<file path="src/rtl/riscv_jtag_dtm.sv">
// RISC-V debug transport module: IEEE 1149.1 TAP exposing IDCODE, DTMCS, DMI and BYPASS,
// turning DMI scans into request/response transactions toward the debug module.
module riscv_jtag_dtm #(
  parameter logic [31:0] IDCODE = 32'h1000_0CFD,
  parameter int unsigned ABITS  = 7
) (
  input  logic             TCK,
  input  logic             TRSTB,
  input  logic             TMS,
  input  logic             TDI,
  output logic             TDO,
  output logic             DMI_REQ_VALID,
  input  logic             DMI_REQ_READY,
  output logic [ABITS-1:0] DMI_REQ_ADDR,
  output logic [31:0]      DMI_REQ_DATA,
  output logic [1:0]       DMI_REQ_OP,
  input  logic             DMI_RESP_VALID,
  output logic             DMI_RESP_READY,
  input  logic [31:0]      DMI_RESP_DATA,
  input  logic [1:0]       DMI_RESP_OP
);

  localparam int unsigned DRW       = ABITS + 34;
  localparam logic [4:0]  IR_IDCODE = 5'h01;
  localparam logic [4:0]  IR_DTMCS  = 5'h10;
  localparam logic [4:0]  IR_DMI    = 5'h11;

  typedef enum logic [3:0] {
    S_TLR, S_RTI, S_SEL_DR, S_CAP_DR, S_SHIFT_DR, S_EXIT1_DR, S_PAUSE_DR, S_EXIT2_DR,
    S_UPD_DR, S_SEL_IR, S_CAP_IR, S_SHIFT_IR, S_EXIT1_IR, S_PAUSE_IR, S_EXIT2_IR, S_UPD_IR
  } tap_state_t;

  tap_state_t       r_state;
  logic [4:0]       r_ir;
  logic [4:0]       r_ir_sh;
  logic [DRW-1:0]   r_dr;
  logic [1:0]       r_sticky;
  logic             r_outstanding;
  logic [31:0]      r_resp_data;
  logic [ABITS-1:0] r_last_addr;
  logic             r_req_valid;
  logic [ABITS-1:0] r_req_addr;
  logic [31:0]      r_req_data;
  logic [1:0]       r_req_op;

  always_ff @(posedge TCK or negedge TRSTB) begin
    if (!TRSTB) begin
      r_state <= S_TLR;
    end else begin
      case (r_state)
        S_TLR:      r_state <= TMS ? S_TLR      : S_RTI;
        S_RTI:      r_state <= TMS ? S_SEL_DR   : S_RTI;
        S_SEL_DR:   r_state <= TMS ? S_SEL_IR   : S_CAP_DR;
        S_CAP_DR:   r_state <= TMS ? S_EXIT1_DR : S_SHIFT_DR;
        S_SHIFT_DR: r_state <= TMS ? S_EXIT1_DR : S_SHIFT_DR;
        S_EXIT1_DR: r_state <= TMS ? S_UPD_DR   : S_PAUSE_DR;
        S_PAUSE_DR: r_state <= TMS ? S_EXIT2_DR : S_PAUSE_DR;
        S_EXIT2_DR: r_state <= TMS ? S_UPD_DR   : S_SHIFT_DR;
        S_UPD_DR:   r_state <= TMS ? S_SEL_DR   : S_RTI;
        S_SEL_IR:   r_state <= TMS ? S_TLR      : S_CAP_IR;
        S_CAP_IR:   r_state <= TMS ? S_EXIT1_IR : S_SHIFT_IR;
        S_SHIFT_IR: r_state <= TMS ? S_EXIT1_IR : S_SHIFT_IR;
        S_EXIT1_IR: r_state <= TMS ? S_UPD_IR   : S_PAUSE_IR;
        S_PAUSE_IR: r_state <= TMS ? S_EXIT2_IR : S_PAUSE_IR;
        S_EXIT2_IR: r_state <= TMS ? S_UPD_IR   : S_SHIFT_IR;
        S_UPD_IR:   r_state <= TMS ? S_SEL_DR   : S_RTI;
        default:    r_state <= S_TLR;
      endcase
    end
  end

  logic        w_sel_idcode, w_sel_dtmcs, w_sel_dmi;
  logic        w_cap_dr, w_upd_dr;
  logic [1:0]  w_dmi_status;
  logic [31:0] w_dtmcs;
  logic        w_dmi_access, w_dmireset, w_hardreset;
  logic        w_req_fire, w_resp_fire;

  assign w_sel_idcode = (r_ir == IR_IDCODE);
  assign w_sel_dtmcs  = (r_ir == IR_DTMCS);
  assign w_sel_dmi    = (r_ir == IR_DMI);
  assign w_cap_dr     = (r_state == S_CAP_DR);
  assign w_upd_dr     = (r_state == S_UPD_DR);
  assign w_dmi_status = (r_sticky != 2'd0) ? r_sticky : (r_outstanding ? 2'd3 : 2'd0);
  assign w_dtmcs      = {17'd0, 3'd1, r_sticky, 6'(ABITS), 4'd1};
  assign w_dmi_access = w_upd_dr && w_sel_dmi && (r_dr[1:0] == 2'd1 || r_dr[1:0] == 2'd2);
  assign w_dmireset   = w_upd_dr && w_sel_dtmcs && r_dr[16];
  assign w_hardreset  = w_upd_dr && w_sel_dtmcs && r_dr[17];
  assign w_req_fire   = r_req_valid && DMI_REQ_READY;
  assign w_resp_fire  = DMI_RESP_VALID && DMI_RESP_READY;

  // One shared DR shift register; TDI enters at the MSB of whichever register is selected.
  always_ff @(posedge TCK or negedge TRSTB) begin
    if (!TRSTB) begin
      r_ir    <= IR_IDCODE;
      r_ir_sh <= 5'd0;
      r_dr    <= '0;
    end else begin
      case (r_state)
        S_TLR:      r_ir    <= IR_IDCODE;
        S_CAP_IR:   r_ir_sh <= 5'b00001;
        S_SHIFT_IR: r_ir_sh <= {TDI, r_ir_sh[4:1]};
        S_UPD_IR:   r_ir    <= r_ir_sh;
        S_CAP_DR: begin
          if (w_sel_dmi)         r_dr <= {r_last_addr, r_resp_data, w_dmi_status};
          else if (w_sel_idcode) r_dr <= DRW'(IDCODE);
          else if (w_sel_dtmcs)  r_dr <= DRW'(w_dtmcs);
          else                   r_dr <= '0;
        end
        S_SHIFT_DR: begin
          if (w_sel_dmi)                        r_dr <= {TDI, r_dr[DRW-1:1]};
          else if (w_sel_idcode || w_sel_dtmcs) r_dr <= DRW'({TDI, r_dr[31:1]});
          else                                  r_dr <= DRW'(TDI);
        end
        default: ;
      endcase
    end
  end

  // Later assignments win: the update's busy marking beats a same-edge failed response,
  // and dmihardreset beats everything.
  always_ff @(posedge TCK or negedge TRSTB) begin
    if (!TRSTB) begin
      r_sticky      <= 2'd0;
      r_outstanding <= 1'b0;
      r_resp_data   <= 32'd0;
      r_last_addr   <= '0;
      r_req_valid   <= 1'b0;
      r_req_addr    <= '0;
      r_req_data    <= 32'd0;
      r_req_op      <= 2'd0;
    end else begin
      if (w_req_fire) r_req_valid <= 1'b0;
      if (w_resp_fire && !w_hardreset) begin
        r_resp_data   <= DMI_RESP_DATA;
        r_outstanding <= 1'b0;
        if (DMI_RESP_OP[1] && r_sticky == 2'd0) r_sticky <= DMI_RESP_OP;
      end
      if (w_cap_dr && w_sel_dmi && r_sticky == 2'd0 && r_outstanding) r_sticky <= 2'd3;
      if (w_dmi_access) begin
        if (r_outstanding) begin
          r_sticky <= 2'd3;
        end else if (r_sticky == 2'd0) begin
          r_req_valid   <= 1'b1;
          r_outstanding <= 1'b1;
          r_req_addr    <= r_dr[DRW-1:34];
          r_req_data    <= r_dr[33:2];
          r_req_op      <= r_dr[1:0];
          r_last_addr   <= r_dr[DRW-1:34];
        end
      end
      if (w_dmireset) r_sticky <= 2'd0;
      if (w_hardreset) begin
        r_sticky      <= 2'd0;
        r_outstanding <= 1'b0;
        r_req_valid   <= 1'b0;
      end
    end
  end

  always_ff @(negedge TCK or negedge TRSTB) begin
    if (!TRSTB)                    TDO <= 1'b0;
    else if (r_state == S_SHIFT_IR) TDO <= r_ir_sh[0];
    else if (r_state == S_SHIFT_DR) TDO <= r_dr[0];
    else                           TDO <= 1'b0;
  end

  assign DMI_REQ_VALID  = r_req_valid;
  assign DMI_REQ_ADDR   = r_req_addr;
  assign DMI_REQ_DATA   = r_req_data;
  assign DMI_REQ_OP     = r_req_op;
  assign DMI_RESP_READY = r_outstanding && !r_req_valid;

endmodule

</file>
<file path="config.mk">
export PLATFORM = asap7
export DESIGN_NAME = riscv_jtag_dtm
export DESIGN_NICKNAME = d
export VERILOG_FILES = /design/src/rtl/riscv_jtag_dtm.sv
export SDC_FILE = /design/constraint.sdc
export NUM_CORES = 1
export LEC_CHECK = 0
export ABC_AREA = 1
export BUFFER_PORTS_ARGS = -buffer_cell BUFx2_ASAP7_75t_R
export CORE_AREA = 1 1 16.7 15.3
export CORNER = BC
export DETAILED_ROUTE_END_ITERATION = 8
export DIE_AREA = 0 0 17.7 16.3
export PLACE_DENSITY = 0.69
export RECOVER_POWER = 50
export SLEW_MARGIN = 20
export SYNTH_ARGS = -nofsm -noshare
export SYNTH_HDL_FRONTEND = slang
export SYNTH_SLANG_ARGS = --single-unit
</file>
<file path="constraint.sdc">
# times in ps, capacitances in fF
create_clock -name TCK -period 220 [get_ports TCK]
set_input_delay 22 -clock TCK [delete_from_list [all_inputs] [get_ports TCK]]
set_output_delay 22 -clock TCK [all_outputs]
set_load 2 [all_outputs]
</file>
==> flow_summary.json, run 1 <==
{
  "syn2layout_area_growth_pct": 28.66,
  "vias": 7621,
  "cts.sinks": 133,
  "wl_m4_um": 170,
  "postRouteAntennaNets": 0,
  "synth_comb_area_leader": "compound AO/OA/AOI/OAI gates",
  "path_class": "register to output port",
  "synthFlopType": "DFFASRHQNx1",
  "drt_iter0_markers": 109,
  "grt_use_total_pct": 9.526,
  "grt_pass1_vias": 7169,
  "ys_ff_latch": 133,
  "dr_wl_m3_mm": 1.068,
  "synth_xor_area_share_pct": 0.1505,
  "yosysUniqueCellTypes": 30,
  "nNetsFinal": 1159,
  "synth_area_leaders": "DFFASRHQNx1, OAI21x1, NAND2x1",
  "grt_max_degree": 78,
  "cts_tree": "built",
  "m2_length_um": 873,
  "placementRows": 52,
  "h-tree-depth": 4,
  "cts_buffer_depth": 2,
  "synth_area_um2": 106.6,
  "drc": 0,
  "die_h_um": 16.30,
  "initial_core_util_pct": 48.48,
  "hold_violations": 0,
  "finalClockSkew_ps": 6.407,
  "violations": "max-slew violations, negative setup slack",
  "ys_seq_area_share_pct": 47.30,
  "holdWs_ps": 2.331,
  "finalWeightedCongestion": 0.5780,
  "endpoint_kind": "output port",
  "via_per_inst": 6.176,
  "final_layout_size_suffix_gt1_share_pct": 28.58,
  "cap_violations": 0,
  "tightest_slew_ps": 328.4,
  "status": "finished, violations left",
  "required_ps": 198,
  "grt_pass1_wl_mm": 3.540,
  "synth_top_area_share_pct": 47.30,
  "gr-total-overflow": 0,
  "antenna_cells": 0,
  "clk_latency_ps": 62,
  "synthArstFlopShare_pct": 100.0,
  "dr.pass1.iters": 4,
  "avgRoutedWirePerCell_um": 1.757,
  "cp_max_fo": 1,
  "dieArea_um2": 288.5,
  "worstHoldPathType": "input pin to register",
  "path_clk_slew_ps": 11,
  "port_buffers": 83,
  "synth_top_cell_by_area": "DFFASRHQNx1",
  "crit_arrival_ps": 239,
  "syn-instance-count": 757,
  "cts_buffers": 17,
  "die_w_um": 17.70,
  "synthAdderAreaFrac_pct": 0,
  "worst_slack_ps": -41.29,
  "io_pins": 84,
  "powerDensity_mw_per_mm2": 28200,
  "rsz0062_at_grt": "yes",
  "syn_area_per_cell_um2": 0.1408,
  "post-route-util_pct": 62.37,
  "synth-compound-area-share_pct": 23.81,
  "setup_viol": 2,
  "yosysWarnings": 1,
  "start_kind": "register",
  "maxSlewHeadroom_pct": -2.631,
  "wl_mm": 2.168,
  "p_leak_nw": 71.83,
  "yosys.area_share.simple_pct": 17.84,
  "core_area_um2": 219.9,
  "synth_commonest_cells": "INVx1, OAI21x1, DFFASRHQNx1, NAND2x1, NOR2x1",
  "post-dp-hpwl_mm": 1.563,
  "slew_violations": 36,
  "synth_most_common_cell": "INVx1",
  "vdd_ir_drop_max_mv": 8.407,
  "cts_root_buf": "BUFx4"
}
cells in the final DEF (no fill, tap or decap):
| cell type | Yosys | routed |
|---|---|---|
| AND2x2 | 14 | 13 |
| AND2x4 | 0 | 1 |
| AND3x1 | 17 | 17 |
| AO21x1 | 11 | 11 |
| AO32x1 | 10 | 10 |
| AOI21x1 | 27 | 27 |
| AOI22x1 | 20 | 20 |
| BUFx10 | 0 | 16 |
| BUFx12 | 0 | 6 |
| BUFx2 | 5 | 193 |
| BUFx3 | 16 | 40 |
| BUFx4 | 3 | 1 |
| BUFx4f | 6 | 1 |
| BUFx6f | 9 | 16 |
| BUFx8 | 0 | 3 |
| DFFASRHQNx1 | 133 | 133 |
| INVx1 | 164 | 163 |
| INVx2 | 4 | 3 |
| INVx3 | 0 | 3 |
| INVx4 | 1 | 3 |
| INVx5 | 0 | 1 |
| NAND2x1 | 107 | 106 |
| NAND2x2 | 5 | 6 |
| NAND3x1 | 9 | 9 |
| NAND3x2 | 1 | 1 |
| NOR2x1 | 30 | 30 |
| NOR2x2 | 5 | 5 |
| NOR3x1 | 3 | 3 |
| OA211x2 | 1 | 1 |
| OA21x2 | 5 | 5 |
| OAI21x1 | 142 | 142 |
| OR2x2 | 4 | 4 |
| OR3x1 | 1 | 1 |
| OR4x1 | 2 | 2 |
| TIEHIx1 | 1 | 133 |
| XOR2x2 | 1 | 1 |
critical path: stages, from the launching register on:
cell	delay, ps
DFFASRHQNx1	38
INVx1	8
BUFx3	14
path summary, 6_finish.rpt:
kind	start	end	slack [ps]	cells past startpoint
max	TDO	TDO	-41	2
min	DMI_REQ_READY	DMI_REQ_VALID	2	5
max reg2reg	r_state[3]	TDO	-3	4
min reg2reg	r_dr[22]	DMI_REQ_DATA[20]	34	1
max in group asynchronous	TRSTB	r_resp_data[25]	95	4
min in group asynchronous	TRSTB	r_sticky[0]	34	4
sequential cells by signal, summed over array words and instances, names as in the netlist:
| name | flops |
|---|---|
| r_dr | 41 |
| DMI_REQ_DATA | 32 |
| r_resp_data | 32 |
| DMI_REQ_ADDR | 7 |
| r_ir | 5 |
| r_ir_sh | 5 |
| r_state | 4 |
| DMI_REQ_OP | 2 |
| r_sticky | 2 |
| DMI_REQ_VALID | 1 |
| TDO | 1 |
| r_outstanding | 1 |
repair_timing:
item	4_1_cts	5_1_grt
pin swaps	2	0
resized for setup	2	6
hold endpoints to repair	117	7
setup buffers	4	6
hold buffers	107	2
setup endpoints to repair	15	45
power by group:
group | internal, mW | total, mW | switching [mW] | leakage [nW]
Sequential | 1.00 | 1.18 | 0.179 | 14.2
Clock | 0.683 | 1.06 | 0.373 | 5.29
Combinational | 0.650 | 1.63 | 0.982 | 52.4
metal layers:
metal  vias up  share of wire (%)  global-route usage [%]
M3         391                 49                   18.69
M5           0                2.6                   2.533
M7           -                  0                       0
M6           0                  0                       0
M2        4219                 40                   23.27
M1        2953                  -                       -
M4          58                7.8                   2.291
logic make-up (layout without fill, tap and decap cells):
group                  after synthesis  in the layout
AO/OA/AOI/OAI                      216            216
XOR/XNOR                             1              1
buffers and inverters              208            449
flip-flops                         133            133
other                                1            133
AND/OR/NAND/NOR                    198            198
cell type report:
cell class / count / area (um2)
fillers: 1147 / 82.73
inverters: 168 / 7.509
repair buffers: 250 / 20.02
tie cells: 133 / 5.817
clock inverters: 5 / 0.3791
multi-input cells: 415 / 44.67
well taps: 104 / 3.033
clock buffers: 26 / 5.293
flip-flops and latches: 133 / 50.42
stage by stage:
stage	total power [mW]	worst slack (ps)	std cells	cell area (um2)	TNS, ps
final	3.867	-41.29	1234	137.1	-44.01
after global routing	3.992	-49.22	1234	137.1	-57.30
after CTS	3.839	-44.79	1226	136.4	-47.20
after detailed placement	2.725	-10.92	1085	122.5	-48.89
after global placement	2.713	-8.224	1085	122.5	-36.96
after floorplan	2.452	-33.94	889	112.5	-33.94
Power figures use the tool's default switching activity.
==> run 2, diff against run 1 <==
- CORE_AREA: 1 1 16.7 15.3 -> 1 1 18.8 13.7
- DIE_AREA: 0 0 17.7 16.3 -> 0 0 19.8 14.7
==> run 2 against run 1 <==
Effect of this change: critical endpoint unchanged; global-route usage increased by 0.10 points; the flow finishes with violations (negative setup slack); largest cell class unchanged; sequential power about the same; total power is 0.16% higher; cell area down 0.44%; non-clock buffer count fell by 1; register-to-register slack better by 2 ps.
==> flow_summary.json, run 2 (same netlist as run 1, synthesis figures left out) <==
{
  "cts_tree": "built",
  "drc": 0,
  "worst_slack_ps": -40.89,
  "rsz0062_at_grt": "yes",
  "via_per_inst": 6.375,
  "core_area_um2": 220.7,
  "gr-usage-m4_pct": 3.661,
  "postRouteAntennaNets": 0,
  "cap_violations": 0,
  "avgRoutedWirePerCell_um": 1.779,
  "wl_mm": 2.176,
  "r2r_slack_ps": -0.7,
  "cp_max_fo": 1,
  "syn2layout_area_growth_pct": 28.10,
  "vias": 7797,
  "vdd_ir_drop_max_mv": 8.926,
  "cts_buffer_depth": 2,
  "hold_violations": 0,
  "tightest_slew_ps": 220.1,
  "grtUsagem3_pct": 16.91,
  "post-route-util_pct": 61.88,
  "port_buffers": 83,
  "holdWs_ps": 3.283,
  "cts_root_buf": "BUFx4",
  "layout_commonest_cell": "BUFx2",
  "initial_core_util_pct": 48.31,
  "placementRows": 46,
  "largest_reg_flops": 41,
  "crit_arrival_ps": 239,
  "nNetsFinal": 1158,
  "layout_common_cells": "BUFx2, INVx1, OAI21x1, DFFASRHQNx1, TIEHIx1",
  "final_layout_size_suffix_gt1_share_pct": 28.65,
  "worstHoldPathType": "input pin to register",
  "gr-total-overflow": 0,
  "setup_viol": 2,
  "start_kind": "register",
  "dieArea_um2": 291.1,
  "endpoint_kind": "output port",
  "cts_buffers": 17,
  "required_ps": 198,
  "cts.sinks": 133,
  "dr.pass1.iters": 3,
  "grt_pass1_vias": 7097,
  "finalClockSkew_ps": 4.726,
  "violations": "negative setup slack",
  "post-place-ws_ps": -3.064,
  "h-tree-depth": 4,
  "clk_latency_ps": 64,
  "status": "finished, violations left",
  "p_leak_nw": 71.02,
  "post-dp-hpwl_mm": 1.571,
  "antenna_cells": 0,
  "io_pins": 84,
  "drt_iter0_markers": 222,
  "m2_usage_pct": 24.99,
  "grt_use_total_pct": 9.630,
  "path_clk_slew_ps": 12,
  "slew_violations": 0,
  "path_class": "register to output port",
  "die_w_um": 19.80,
  "maxSlewHeadroom_pct": 31.22,
  "regMostFlops": "r_dr",
  "finalWeightedCongestion": 0.5885,
  "die_h_um": 14.70,
  "grt_pass1_wl_mm": 3.530,
  "grt_max_degree": 132,
  "gr-max-usage-layer": "M2",
  "powerDensity_mw_per_mm2": 28370
}
## run 2: cell types whose count changed in the layout (fill, tap and decap cells not counted)
| cell | delta |
|---|---|
| INVx4 | +2 |
| BUFx2 | +2 |
| AND2x4 | -1 |
| INVx3 | -1 |
| AND2x2 | +1 |
| BUFx12 | -1 |
| BUFx6f | -3 |
| BUFx3 | -1 |
| BUFx4f | +1 |
| INVx5 | +2 |
## run 2: cell type report
class                           instances  area, um2
Fill cell                            1172      84.11
Sequential cell                       133      50.42
Multi-Input combinational cell        415      44.61
Timing Repair Buffer                  249      19.76
Inverter                              168      7.509
Tie cell                              133      5.817
Clock buffer                           25      5.059
Tap cell                               92      2.683
Clock inverter                          8     0.6853
## run 2: worst paths after layout
path	startpoint	end	depth (start not counted)
max in group asynchronous	TRSTB	r_resp_data[0]	6
setup / recovery	TDO	TDO	2
min in group asynchronous	TRSTB	DMI_REQ_OP[0]	6
hold reg to reg	r_dr[20]	DMI_REQ_DATA[18]	1
hold / removal	DMI_REQ_READY	DMI_REQ_VALID	5
setup reg to reg	r_state[2]	TDO	5
## run 2: power breakdown
group	switching, mW	internal (mW)
logic	0.991	0.646
registers	0.177	0.999
clock network	0.398	0.663
total	1.57	2.31
## run 2: routing by layer
layer,part of all wire [%],routed length (um)
M2,41,886
M7,0,0
M4,12,269
M5,2.0,43
M3,45,975
M6,0,0
## run 2: through the flow
step	total power, mW	instances	TNS, ps	area, um2
5_1_grt	3.999	1223	-53.43	136.5
3_3_place_gp	2.733	1072	-2.784	122.0
6_report	3.873	1223	-41.58	136.5
4_1_cts	3.849	1217	-42.76	136.0
2_1_floorplan	2.452	889	-33.94	112.5
3_5_place_dp	2.743	1072	-3.350	122.0
## run 2: worst max-delay path, cell delays in order (launching register included)
cell,delay (ps)
DFFASRHQNx1,37
INVx1,8
BUFx3,14
## run 2: timing repair
action,in CTS,in global routing
setup endpoints to repair,5,29
hold buffers,112,0
resized for setup,3,3
pin swaps,0,2
setup buffers,1,5
hold endpoints to repair,45,0
